==> src/rtl/uart_tx_arbiter.sv <==
// Round-robin front end for the shared UART transmitter: grants one byte at a time
// from four requesters, sequences tx_start off tx_busy and owns the baud select.
module uart_tx_arbiter #(
    parameter int         START_TIMEOUT = 1023,
    parameter logic [1:0] DEFAULT_SEL   = 2'b01
) (
    input  logic        clk,
    input  logic        reset,
    input  logic [3:0]  req_valid,
    input  logic [31:0] req_data,
    output logic [3:0]  req_ready,
    input  logic        cfg_we,
    input  logic [1:0]  cfg_sel,
    input  logic        err_clr,
    output logic [1:0]  tx_sel,
    output logic        tx_start,
    output logic [7:0]  tx_data,
    input  logic        tx_busy,
    output logic [1:0]  grant_id,
    output logic        active,
    output logic        done,
    output logic        err_timeout
);

    typedef enum logic [1:0] {IDLE, START, WAIT_BUSY, GAP} state_t;

    localparam int CNT_W = $clog2(START_TIMEOUT + 1);
    localparam logic [CNT_W-1:0] TIMEOUT_CNT = CNT_W'(START_TIMEOUT);

    state_t           state;
    logic [1:0]       rr_ptr;
    logic [CNT_W-1:0] cnt;
    logic [1:0]       pick;

    // Lowest offset from ptr wins, so scan offsets high-to-low and let later hits override.
    function automatic logic [1:0] rr_pick(input logic [3:0] valid, input logic [1:0] ptr);
        logic [1:0] idx;
        rr_pick = ptr;
        for (int k = 3; k >= 0; k--) begin
            idx = ptr + 2'(k);
            if (valid[idx]) rr_pick = idx;
        end
    endfunction

    assign pick = rr_pick(req_valid, rr_ptr);

    always_ff @(posedge clk) begin
        if (!reset) begin
            state       <= IDLE;
            tx_sel      <= DEFAULT_SEL;
            tx_start    <= 1'b0;
            tx_data     <= 8'h00;
            req_ready   <= 4'b0000;
            grant_id    <= 2'd0;
            active      <= 1'b0;
            done        <= 1'b0;
            err_timeout <= 1'b0;
            rr_ptr      <= 2'd0;
            cnt         <= '0;
        end else begin
            req_ready <= 4'b0000;
            done      <= 1'b0;
            // A timeout later in this block overrides a simultaneous clear.
            if (err_clr) err_timeout <= 1'b0;
            case (state)
                IDLE: begin
                    if (cfg_we) begin
                        tx_sel <= cfg_sel;
                    end else if (|req_valid) begin
                        tx_data   <= req_data[{pick, 3'b000} +: 8];
                        grant_id  <= pick;
                        req_ready <= 4'b0001 << pick;
                        tx_start  <= 1'b1;
                        cnt       <= '0;
                        rr_ptr    <= pick + 2'd1;
                        active    <= 1'b1;
                        state     <= START;
                    end
                end
                START: begin
                    cnt <= cnt + CNT_W'(1);
                    if (tx_busy) begin
                        tx_start <= 1'b0;
                        state    <= WAIT_BUSY;
                    end else if (cnt == TIMEOUT_CNT) begin
                        tx_start    <= 1'b0;
                        err_timeout <= 1'b1;
                        active      <= 1'b0;
                        state       <= IDLE;
                    end
                end
                WAIT_BUSY: begin
                    if (!tx_busy) begin
                        done  <= 1'b1;
                        state <= GAP;
                    end
                end
                GAP: begin
                    active <= 1'b0;
                    state  <= IDLE;
                end
                default: state <= IDLE;
            endcase
        end
    end

endmodule

==> config.mk <==
export PLATFORM = ihp-sg13g2
export DESIGN_NAME = uart_tx_arbiter
export DESIGN_NICKNAME = d
export VERILOG_FILES = /design/src/rtl/uart_tx_arbiter.sv
export SDC_FILE = /design/constraint.sdc
export NUM_CORES = 1
export LEC_CHECK = 0
export ABC_CLOCK_PERIOD_IN_PS = 1300
export BUFFER_PORTS_ARGS = -buffer_cell sg13g2_buf_2
export CAP_MARGIN = 20
export CORE_AREA = 35 35 111 169
export DETAILED_ROUTE_END_ITERATION = 8
export DIE_AREA = 0 0 146 204
export PLACE_DENSITY = 0.66
export SYNTH_ARGS = -nofsm -noshare
export SYNTH_HDL_FRONTEND = slang
export SYNTH_SLANG_ARGS = --single-unit
==> constraint.sdc <==
create_clock -name clk -period 1.3 [get_ports clk]
set_clock_uncertainty 0.1 [all_clocks]
set_input_delay 0.13 -clock clk [delete_from_list [all_inputs] [get_ports clk]]
set_output_delay 0.13 -clock clk [all_outputs]
set_load 0.02 [all_outputs]
==> After elaboration in Yosys (flattened, before gate mapping) <==
Index checks and enable logic that the tools add are counted.
{ "op_classes": {"reduce_logical": 12, "n_shift": 2, "n_eq_ne": 10, "n_bitwise": 4, "muxes": 33, "addsub": 5, "magnitude_cmp": 4} }
{ "ops": {"columns": ["cell", "count"], "rows": [
  ["$shiftx 32x6->8", 1],
  ["$mux 10", 2],
  ["$pmux 10 s2", 1],
  ["$mux 2", 9],
  ["$mux 1", 14],
  ["$lt 2x3->1 const B", 4],
  ["$add 10x1->10 const B", 1],
  ["$eq 10x10->1 const B", 1],
  ["$ne 2x2->1 const B", 5],
  ["$bmux 1 s2", 4],
  ["$pmux 2 s4", 1],
  ["$reduce_and 4->1", 2],
  ["$reduce_or 4->1", 2],
  ["$reduce_and 3->1", 2],
  ["$reduce_and 5->1", 1],
  ["$add 2x1->2 const B", 2],
  ["$add 2x2->2 const B", 2],
  ["$eq 2x2->1 const B", 2],
  ["$not 1->1", 4],
  ["$reduce_and 2->1", 2],
  ["$shl 1x2->4 const A", 1],
  ["$ne 3x3->1 const B", 1],
  ["$pmux 1 s3", 1],
  ["$reduce_bool 3->1", 1],
  ["other kinds (4)", 4]
]} }
{ "totals": {"output_inout_bits": 20, "ff_bits": 34, "wordCells": 81, "in_bits": 43} }

==> Longest topological paths before layout <==
Gate-level depths: netlist of the first run.
{ "logic_depth": {"depth_word": 8, "mapped_depth": 8, "depth_no_buf": 6} }

==> Worst setup path before layout of the first run <==
OpenSTA, ideal clock, no wires.
{ "synth_path": {"path_kind": "reg2reg", "startpoint": "reg rr_ptr[1]", "endpoint": "reg tx_data[0]", "path_slack_ps": 116, "path_buffers": 1, "arrival_ps": 957, "stages_incl_launch_ff": 8, "path_cell_list": "dfrbpq_1 > or3_1 > nand4_1 > nand2_2 > buf_2 > mux2_1 > a22oi_1 > nand3_1"} }
{ "synth_between": {"elab_chain_len": 8, "elab_cells_between_ends": 16, "cone_classes": "add/sub (3); shift (1); mux (12)"} }
{ "synth_rtl": {"columns": ["element", "line", "source"], "rows": [
  ["start: declaration", "31", "logic [1:0] rr_ptr;"],
  ["start signal: assignment", "75", "rr_ptr <= pick + 2'd1;"],
  ["$add 2x2->2", "40", "idx = ptr + 2'(k);"],
  ["$bmux 1 s2", "41", "if (valid[idx]) rr_pick = idx;"],
  ["$mux 1 (not written as such)", "41", null],
  ["$mux 2 (3 in series)", "41", null],
  ["$mux 2 *", "41", null],
  ["$shiftx 32x6->8 *", "70", "tx_data <= req_data[{pick, 3'b000} +: 8];"],
  ["end signal: assignment", "70", null],
  ["end: declaration", "17", "output logic [7:0] tx_data,"]
]} }
Every way passes the cells marked *; elsewhere a longest branch is shown, timed or not. The select of a mux whose other input is x is not followed.
A chain may end at the register's enable or synchronous reset.

==> Final worst setup path of the first run <==
{ "layout_path": {"startpoint": "reg cnt[3]", "endpoint": "reg active"} }
{ "layout_between": {"elab_chain_len": 3} }
{ "layout_rtl": {"columns": ["element", "line", "source"], "rows": [
  ["start: declaration", "32", "logic [CNT_W-1:0] cnt;"],
  ["start signal: assignment", "81", "cnt <= cnt + CNT_W'(1);"],
  ["$eq 10x10->1", "85", "end else if (cnt == TIMEOUT_CNT) begin"],
  ["$ne 2x2->1 (no line)", null, null],
  ["$reduce_and 5->1 (no line)", null, null],
  ["end signal: assignment", "76", "active <= 1'b1;"],
  ["end signal: assignment", "88", "active <= 1'b0;"],
  ["end signal: assignment", "99", "active <= 1'b0;"],
  ["end: declaration", "20", "output logic active,"]
]} }
Every way passes these cells.

==> results.py, run 1 <==
metrics = {
    "cells_and_area": {
        "layout.nets": 384,
        "drive_gt1_share_pct": 25.8,
        "antenna_cells": 0,
        "area_delta_synth_final_pct": 37.8,
        "post-route-cell-area_mm2": 0.00465,
    },
    "setup_path": {
        "crit_start": "cnt[3]",
        "worstSetupPathType": "register to register",
        "required_ns": 1.30,
        "r2r_cells": 6,
        "cp_max_fo": 4,
        "path_delay_family": "simple AND/OR/NAND/NOR gates",
        "end_kind": "register",
        "crit_buf_inv": 0,
        "crit_arrival_ns": 1.22,
        "slowest_delay_ns": 0.19,
        "ff2ff_setup_slack_ns": 0.07,
        "path_cells": "and4_1 > nand3_1 > nor3_2 > nand2_2 > o21ai_1 > a21oi_1",
        "crit_path_start_kind": "register",
        "r2r-start": "cnt[3]",
        "rr_endpoint": "active",
        "cp_slowest_cell": "dfrbpq_1",
    },
    "routing": {
        "vias": 1765,
        "viasPerCell": 5.12,
        "drcViolationCount": 0,
        "ant_nets": 0,
        "dr.pass1.iters": 4,
        "drt_iter0_markers": 86,
        "routedWlPerCell_um": 25.7,
        "routed_wl_um": 8880,
    },
    "yosys": {
        "synth_top_area_share_pct": 49.4,
        "synthCells": 201,
        "synthTopCellsByArea": "dfrbpq_1, mux2_1, nor2_1",
        "synth_cell_type_count": 34,
        "synth_seq_area_share_pct": 49.4,
        "ys_warn_count": 1,
        "syn-mean-instance-area_um2": 16.8,
        "synth_seq_cells": 34,
        "netlist_area_mm2": 0.00337,
        "yosysTopAreaCell": "dfrbpq_1",
    },
    "min_path": {
        "min_path_type": "primary input to register",
        "whs_endpoint": "tx_data[1]",
        "hold_depth": 3,
        "hp-start": "req_data[9]",
    },
    "floorplanning": {
        "dieArea_mm2": 0.0298,
        "ios": 63,
        "core_mm2": 0.00975,
        "taps": 0,
        "die_width_um": 146,
        "initial_core_util_pct": 34.6,
        "num_rows": 34,
        "die_h_um": 204,
    },
    "sta": {
        "slew_viol_final": 0,
        "setup_viol": 0,
        "clock.fmax_mhz": 815,
        "worst_pin_slew_ns": 0.263,
        "rsz0062_at_grt": "yes",
        "maxSlewHeadroom_pct": 89.5,
        "setup_tns_ns": 0,
        "hold-worst-slack_ns": 0.0142,
        "period_share_pct": 94.4,
        "hold_violations": 0,
        "drv_fanout": 0,
        "period_minus_slack_ns": 1.23,
    },
    "clocking": {
        "cts_tree": "done",
        "htreeDepth": 3,
        "clk_pin_slew_worst_paths_ns": 0.04,
        "cts_sinks": 34,
        "root_buffer": "buf_4",
        "clk_latency_ns": 0.22,
        "cts_made_buffers": 9,
        "clock_path_buffers": 2,
    },
    "pwr": {
        "total_leakage_power_nw": 334,
        "power_density_mw_per_mm2": 537,
        "peakVddDrop_v": 0.00588,
    },
    "global_route": {
        "grt_pass1_wl_um": 12600,
        "antenna_found_initial": 0,
        "overflow": 0,
        "first_global_vias": 1748,
        "grt_max_degree": 9,
        "track_usage_pct": 3.97,
    },
    "placed_design": {
        "port_buffers": 62,
        "placedInstanceArea_mm2": 0.00428,
        "dpl.hpwl_um": 7380,
        "place_congestion": 0.531,
    },
    "job": {
        "maxCapViolCount": 0,
    },
    "outcome": {
        "run_status": "complete, no violations",
    },
}
-- flip-flops by register name, summed over array words and instances (netlist names) --
register	cells
tx_data	8
grant_id	2
active	1
tx_sel	2
done	1
state	2
tx_start	1
err_timeout	1
cnt	10
req_ready	4
rr_ptr	2
-- Yosys cell counts (all sizes together) --
master   n
dfrbpq  34
nor2    22
nand2   18
nand3   15
o21ai   14
mux2    13
a21oi   11
nand2b  10
a22oi    8
buf      7
inv      7
nor3     7
and2     5
nand4    4
a21o     3
nor2b    3
nor4     3
xnor2    3
a221oi   2
and3     2
nand3b   2
or2      2
or3      2
xor2     2
and4     1
tiehi    1
-- cell families (layout without fill, tap and decap cells) --
family	Yosys count	after routing	share of synthesized area [%]
and+or+nand+nor	96	96	26.0
AOI/OAI and AO/OA	38	38	11.3
DFF	34	34	49.4
buffers and inverters	14	125	4.03
muxes	13	13	6.99
xor gates and xnor gates	5	5	2.15
other	1	34	0.215
-- worst min-delay path: cells and delay by family --
kind,cells,cell delay (ns)
buf+inv,1,0.06
simple gates,2,0.10
-- metrics by stage --
stage / utilization (%) / setup slack (ns) / instances / power (mW)
4_1_cts: 46.5 / 0.00241 / 333 / 2.50
6_report: 47.7 / 0.0727 / 345 / 2.50
3_3_place_gp: 43.9 / 0.0154 / 314 / 1.95
5_1_grt: 47.7 / -0.0179 / 345 / 2.61
3_5_place_dp: 43.9 / -0.00369 / 314 / 1.96
2_1_floorplan: - / 0.116 / 234 / 1.79
-- repair_timing --
action / 4_1_cts / 5_1_grt
hold buffers: 4 / 0
pin swaps: 1 / 7
hold endpoints to repair: 3 / 0
gates resized for setup: 2 / 8
setup buffers: 0 / 12
setup endpoints to repair: 3 / 16
gates cloned: 0 / 0
-- power by group --
group	switching [mW]	internal, mW	total, mW
combinational	0.230	0.218	0.448
clock	0.251	0.267	0.519
sequential	0.0279	1.50	1.53
total	0.509	1.99	2.50
-- area by class of cell --
type | count | area (µm²)
tie | 34 | 247
sequential | 34 | 1670
fill | 626 | 5090
multi-input combinational | 152 | 1570
clock buffer | 9 | 131
clock inverter | 6 | 32.7
timing repair buffer | 103 | 969
inverter | 7 | 38.1
-- metal layers --
metal | track usage (%) | routed length, µm
Metal5 | 0 | 0
Metal3 | 5.42 | 3370
Metal2 | 10.9 | 5260
Metal4 | 0.148 | 247
-- cells in the final DEF (no fill, tap or decap), types with 6 or more instances in the layout --
master    instances
buf_2            66
tiehi            34
dfrbpq_1         32
buf_1            29
nor2_1           21
nand3_1          15
nand2_1          15
o21ai_1          14
inv_1            13
mux2_1           13
a21oi_1          11
nand2b_1          9
buf_4             9
a22oi_1           8
nor3_1            6
-- worst max path at each step --
stage	to	slack, ns	cells after the start
global route	tx_data[1]	-0.02	7
CTS	tx_data[1]	0.002	8
detailed placement	tx_data[1]	-0.004	9
floorplan	tx_data[0]	0.12	7
finish	active	0.07	6
global placement	tx_data[1]	0.02	9
No activity file was read; power rests on OpenSTA's default activity.
==> inputs of run 2 (changes only) <==
--- a/config.mk
+++ b/config.mk
@@ -11,7 +11,7 @@
 export CORE_AREA = 35 35 111 169
 export DETAILED_ROUTE_END_ITERATION = 8
 export DIE_AREA = 0 0 146 204
-export PLACE_DENSITY = 0.66
+export PLACE_DENSITY_LB_ADDON = 0.15
 export SYNTH_ARGS = -nofsm -noshare
 export SYNTH_HDL_FRONTEND = slang
 export SYNTH_SLANG_ARGS = --single-unit
==> results.py, run 2 (same netlist as run 1, synthesis figures left out) <==
metrics = {
    "clocking": {
        "clk_latency_ns": 0.23,
        "cts_made_buffers": 9,
        "clk_pin_slew_worst_paths_ns": 0.04,
        "cts_tree": "done",
        "clock_path_buffers": 2,
        "cts_sinks": 34,
        "htreeDepth": 3,
        "root_buffer": "buf_4",
    },
    "pwr": {
        "total_leakage_power_nw": 335,
        "power_density_mw_per_mm2": 534,
        "peakVddDrop_v": 0.00658,
        "total_power_mw": 2.52,
    },
    "sta": {
        "clock.fmax_mhz": 813,
        "hold_violations": 0,
        "period_share_pct": 94.6,
        "maxSlewHeadroom_pct": 88.4,
        "slew_viol_final": 0,
        "setup_tns_ns": 0,
        "hold-worst-slack_ns": 0.0129,
        "drv_fanout": 0,
        "worst_pin_slew_ns": 0.291,
        "period_minus_slack_ns": 1.23,
        "setup_viol": 0,
    },
    "routing": {
        "vias": 1756,
        "wl_metal3_um": 3530,
        "wl_metal4_um": 129,
        "routedWlPerCell_um": 25.1,
        "wl_metal2_um": 5140,
        "routed_wl_um": 8800,
        "top_layer_used": "Metal4",
        "dr.pass1.iters": 4,
        "viasPerCell": 5.02,
        "drcViolationCount": 0,
        "drt_iter0_markers": 86,
        "ant_nets": 0,
    },
    "cells_and_area": {
        "area_delta_synth_final_pct": 39.8,
        "antenna_cells": 0,
        "reg_top3": "cnt: 10 flops, tx_data: 8 flops, req_ready: 4 flops",
        "layout.nets": 389,
        "post-route-cell-area_mm2": 0.00472,
        "n_fill_cell": 607,
        "largest_reg_flops": 10,
        "largest_register": "cnt",
        "layout_common_cells": "buf_2, tiehi, dfrbpq_1",
        "drive_gt1_share_pct": 26.0,
        "layout_commonest_cell": "buf_2",
    },
    "setup_path": {
        "required_ns": 1.31,
        "crit_buf_inv": 2,
        "path_delay_family": "buffers and inverters",
        "slowest_delay_ns": 0.21,
        "end_kind": "register",
        "cp_slowest_cell": "dfrbpq_2",
        "crit_arrival_ns": 1.24,
        "crit_path_start_kind": "register",
        "worstSetupPathType": "register to register",
        "path_cells": "nor2b_1 > nand2b_1 > a221oi_1 > buf_2 > buf_1 > xor2_1 > a21oi_1 > nor2_1",
        "cp_max_fo": 4,
    },
    "placed_design": {
        "port_buffers": 62,
        "placedInstanceArea_mm2": 0.00438,
        "place_congestion": 0.531,
        "dpl.hpwl_um": 7250,
    },
    "floorplanning": {
        "num_rows": 34,
        "initial_core_util_pct": 34.6,
        "dieArea_mm2": 0.0298,
        "die_h_um": 204,
        "taps": 0,
        "core_mm2": 0.00975,
        "ios": 63,
        "die_width_um": 146,
    },
    "outcome": {
        "run_status": "complete, no violations",
    },
    "global_route": {
        "grt_max_degree": 9,
        "overflow": 0,
        "first_global_vias": 1810,
        "track_usage_pct": 4.05,
        "grt_pass1_wl_um": 12800,
        "antenna_found_initial": 0,
    },
    "min_path": {
        "min_path_type": "primary input to register",
    },
    "job": {
        "maxCapViolCount": 0,
    },
}
## run 2: cell types whose count changed in the layout (fill, tap and decap cells not counted), sizes merged
cell         previous run  this run
dlygate4sd3             4         6
buf                   108       111
## run 2: worst paths after layout
kind	from	endpoint	slack, ns	depth (start not counted)
setup / recovery	rr_ptr[0]	rr_ptr[1]	0.07	8
hold / removal	cfg_sel[0]	tx_sel[0]	0.01	3
setup reg to reg	rr_ptr[0]	rr_ptr[1]	0.07	8
hold reg to reg	tx_data[7]	tx_data[7]	0.20	2
## run 2: per-stage QoR
stage | setup slack (ns) | cells | utilization [%]
finish | 0.0696 | 350 | 48.4
global route | -0.00811 | 350 | 48.4
CTS | 0.00196 | 343 | 47.6
detailed placement | -0.0499 | 322 | 44.9
global placement | -0.0416 | 322 | 44.9
floorplan | 0.116 | 234 | -
## run 2: layer usage
metal	up-vias	global-route usage (%)
Metal1	995	-
Metal2	736	10.8
Metal3	25	5.94
Metal4	0	0
Metal5	-	0
## run 2: tightest hold or removal path: stages
cell     delay (ns)
buf_2          0.05
o21ai_1        0.06
nand2_1        0.04
## run 2: cell type report
| class | instances | area (µm²) | share of cell area [%] |
|---|---|---|---|
| sequential | 34 | 1670 | 35.4 |
| timing repair buffer | 108 | 1030 | 21.9 |
| clock buffer | 9 | 131 | 2.77 |
| tie | 34 | 247 | 5.23 |
| multi-input combinational | 152 | 1570 | 33.3 |
| clock inverter | 6 | 32.7 | 0.692 |
| inverter | 7 | 38.1 | 0.807 |
## run 2: timing repair
| action | CTS | global route |
|---|---|---|
| resized for setup | 0 | 7 |
| hold endpoints to repair | 5 | 0 |
| hold buffers | 6 | 0 |
| setup buffers | 0 | 7 |
| endpoints found under the setup margin | 0 | 16 |
## run 2: power breakdown
| part | internal [mW] | switching (mW) | total [mW] |
|---|---|---|---|
| registers | 1.50 | 0.0270 | 1.53 |
| logic | 0.225 | 0.230 | 0.455 |
| clock network | 0.267 | 0.268 | 0.535 |
==> inputs of run 3 (changes only) <==
--- a/config.mk
+++ b/config.mk
@@ -5,7 +5,7 @@
 export SDC_FILE = /design/constraint.sdc
 export NUM_CORES = 1
 export LEC_CHECK = 0
-export ABC_CLOCK_PERIOD_IN_PS = 1300
+export ABC_CLOCK_PERIOD_IN_PS = 1400
 export BUFFER_PORTS_ARGS = -buffer_cell sg13g2_buf_2
 export CAP_MARGIN = 20
 export CORE_AREA = 35 35 111 169
==> constraint.sdc (replaced) <==
create_clock -name clk -period 1.4 [get_ports clk]
set_clock_uncertainty 0.1 [all_clocks]
set_input_delay 0.14 -clock clk [delete_from_list [all_inputs] [get_ports clk]]
set_output_delay 0.14 -clock clk [all_outputs]
set_load 0.02 [all_outputs]
==> results.py, run 3 (same netlist as run 1, synthesis figures left out) <==
metrics = {
    "cells_and_area": {
        "antenna_cells": 0,
        "reg_top3": "cnt: 10 flops, tx_data: 8 flops, req_ready: 4 flops",
        "largest_reg_flops": 10,
        "multi_input_area_mm2": 0.00157,
        "area_delta_synth_final_pct": 33.1,
        "layout_common_cells": "buf_2, dfrbpq_1, tiehi",
        "layout.nets": 369,
        "fin_util_pct": 46.1,
        "n_fill_cell": 621,
        "drive_gt1_share_pct": 25.8,
        "layout_commonest_cell": "buf_2",
        "regArea_mm2": 0.00167,
        "largest_register": "cnt",
    },
    "setup_path": {
        "r2r_cells": 8,
        "path_cells": "nand2b_1 > o21ai_1 > a221oi_1 > buf_4 > nor2_2 > buf_8 > a22oi_1 > nand3_1",
        "crit_buf_inv": 2,
        "end_kind": "register",
        "r2r-start": "rr_ptr[1]",
        "cp_slowest_cell": "dfrbpq_1",
        "rr_endpoint": "tx_data[1]",
        "crit_arrival_ns": 1.27,
        "worstSetupPathType": "register to register",
        "ff2ff_setup_slack_ns": 0.12,
        "cp_max_fo": 7,
        "crit_path_start_kind": "register",
        "required_ns": 1.40,
        "slowest_delay_ns": 0.23,
        "path_delay_family": "compound AO/OA/AOI/OAI gates",
    },
    "routing": {
        "routedWlPerCell_um": 25.4,
        "vias": 1658,
        "dr.pass1.iters": 4,
        "wl_metal4_um": 60,
        "ant_nets": 0,
        "drt_iter0_markers": 54,
        "drcViolationCount": 0,
        "viasPerCell": 5.02,
        "wl_metal2_um": 4770,
        "wl_metal3_um": 3550,
        "routed_wl_um": 8380,
    },
    "pwr": {
        "combPwrFrac_pct": 17.0,
        "power.clock.fraction_pct": 21.0,
        "power_density_mw_per_mm2": 509,
        "p_sw_uw": 461,
        "peakVddDrop_v": 0.00413,
        "sequentialPowerShare_pct": 62.0,
        "power.internal_mw": 1.83,
        "p_sw_share_pct": 20.1,
        "total_leakage_power_nw": 345,
    },
    "placed_design": {
        "port_buffers": 62,
        "dpl.hpwl_um": 7040,
        "place_congestion": 0.534,
    },
    "clocking": {
        "root_buffer": "buf_4",
        "cts_made_buffers": 9,
        "htreeDepth": 3,
        "clock_path_buffers": 2,
        "clk_latency_ns": 0.22,
        "cts_sinks": 34,
        "clk_pin_slew_worst_paths_ns": 0.04,
        "cts_tree": "done",
    },
    "sta": {
        "drv_fanout": 0,
        "maxSlewHeadroom_pct": 88.0,
        "rsz0062_at_grt": "no",
        "hold_violations": 0,
        "setup_viol": 0,
        "slew_viol_final": 0,
        "period_share_pct": 91.3,
        "setup_tns_ns": 0,
        "period_minus_slack_ns": 1.28,
        "clock.fmax_mhz": 783,
        "hold-worst-slack_ns": 0.0184,
        "worst_pin_slew_ns": 0.301,
    },
    "floorplanning": {
        "ios": 63,
        "initial_core_util_pct": 34.6,
        "die_width_um": 146,
        "core_mm2": 0.00975,
        "die_h_um": 204,
        "num_rows": 34,
        "dieArea_mm2": 0.0298,
        "taps": 0,
    },
    "job": {
        "maxCapViolCount": 0,
    },
    "outcome": {
        "run_status": "complete, no violations",
    },
    "min_path": {
        "hold_depth": 3,
        "hp-start": "req_data[24]",
        "whs_endpoint": "tx_data[0]",
        "min_path_type": "primary input to register",
    },
    "global_route": {
        "overflow": 0,
        "track_usage_pct": 3.82,
        "first_global_vias": 1766,
        "grt_pass1_wl_um": 12100,
        "grt_max_degree": 9,
        "antenna_found_initial": 0,
    },
}
## run 3: changes by cell type in the layout (fill, tap and decap cells not counted), sizes merged
cell / delta
buf: -15
dlygate4sd3: -5
## run 3: power by group through the flow
stage / logic (mW) / registers (mW) / clock network, mW
after floorplan: 0.204 / 1.46 / 0
after global placement: 0.374 / 1.43 / 0
after detailed placement: 0.376 / 1.43 / 0
after CTS: 0.380 / 1.42 / 0.507
after global routing: 0.429 / 1.42 / 0.543
final: 0.390 / 1.42 / 0.481
## run 3: worst register-to-register path, stage delays in order, from the launching register on
cell and delay, ns:
dfrbpq_1 0.23, nand2b_1 0.10, o21ai_1 0.07, a221oi_1 0.18
buf_4 0.16, nor2_2 0.07, buf_8 0.09, a22oi_1 0.08
nand3_1 0.08
## run 3: cell type report
| cell class | count | area share, % |
|---|---|---|
| flip-flops and latches | 34 | 37.1 |
| inverters | 7 | 0.848 |
| multi-input cells | 152 | 34.9 |
| clock buffers | 9 | 2.91 |
| clock inverters | 6 | 0.727 |
| repair buffers | 88 | 18.1 |
| tie cells | 34 | 5.49 |
## run 3: metrics by stage
step	instances	setup WS, ns	area (µm²)	power (mW)
6_report	330	0.122	4490	2.29
3_5_place_dp	309	0.0439	4260	1.81
2_1_floorplan	234	0.216	3610	1.66
5_1_grt	330	0.0101	4490	2.39
3_3_place_gp	309	0.0785	4260	1.81
4_1_cts	325	0.0745	4440	2.31
## run 3: how the worst max path moves through the flow
stage                             from         end  slack (ns)  cells after the start
after detailed placement  req_valid[2]  tx_data[1]        0.04                      9
after global routing         rr_ptr[1]  tx_data[2]        0.01                      7
after floorplan              rr_ptr[1]  tx_data[0]        0.22                      7
after global placement    req_valid[2]  tx_data[0]        0.08                      9
after CTS                    rr_ptr[1]  tx_data[1]        0.07                      8
final                        rr_ptr[1]  tx_data[1]        0.12                      8
## run 3: layer usage
metal	vias to the layer above	part of all wire, %	track usage [%]
Metal2	690	57	9.61
Metal1	956	-	-
Metal5	-	0	0
Metal4	0	0.72	0
Metal3	12	42	6.05
## run 3: what timing repair did
item	in CTS	in global routing
setup buffers	0	5
endpoints found under the hold margin	1	0
hold buffers	1	0
resized for setup	0	4
setup endpoints to repair	0	6
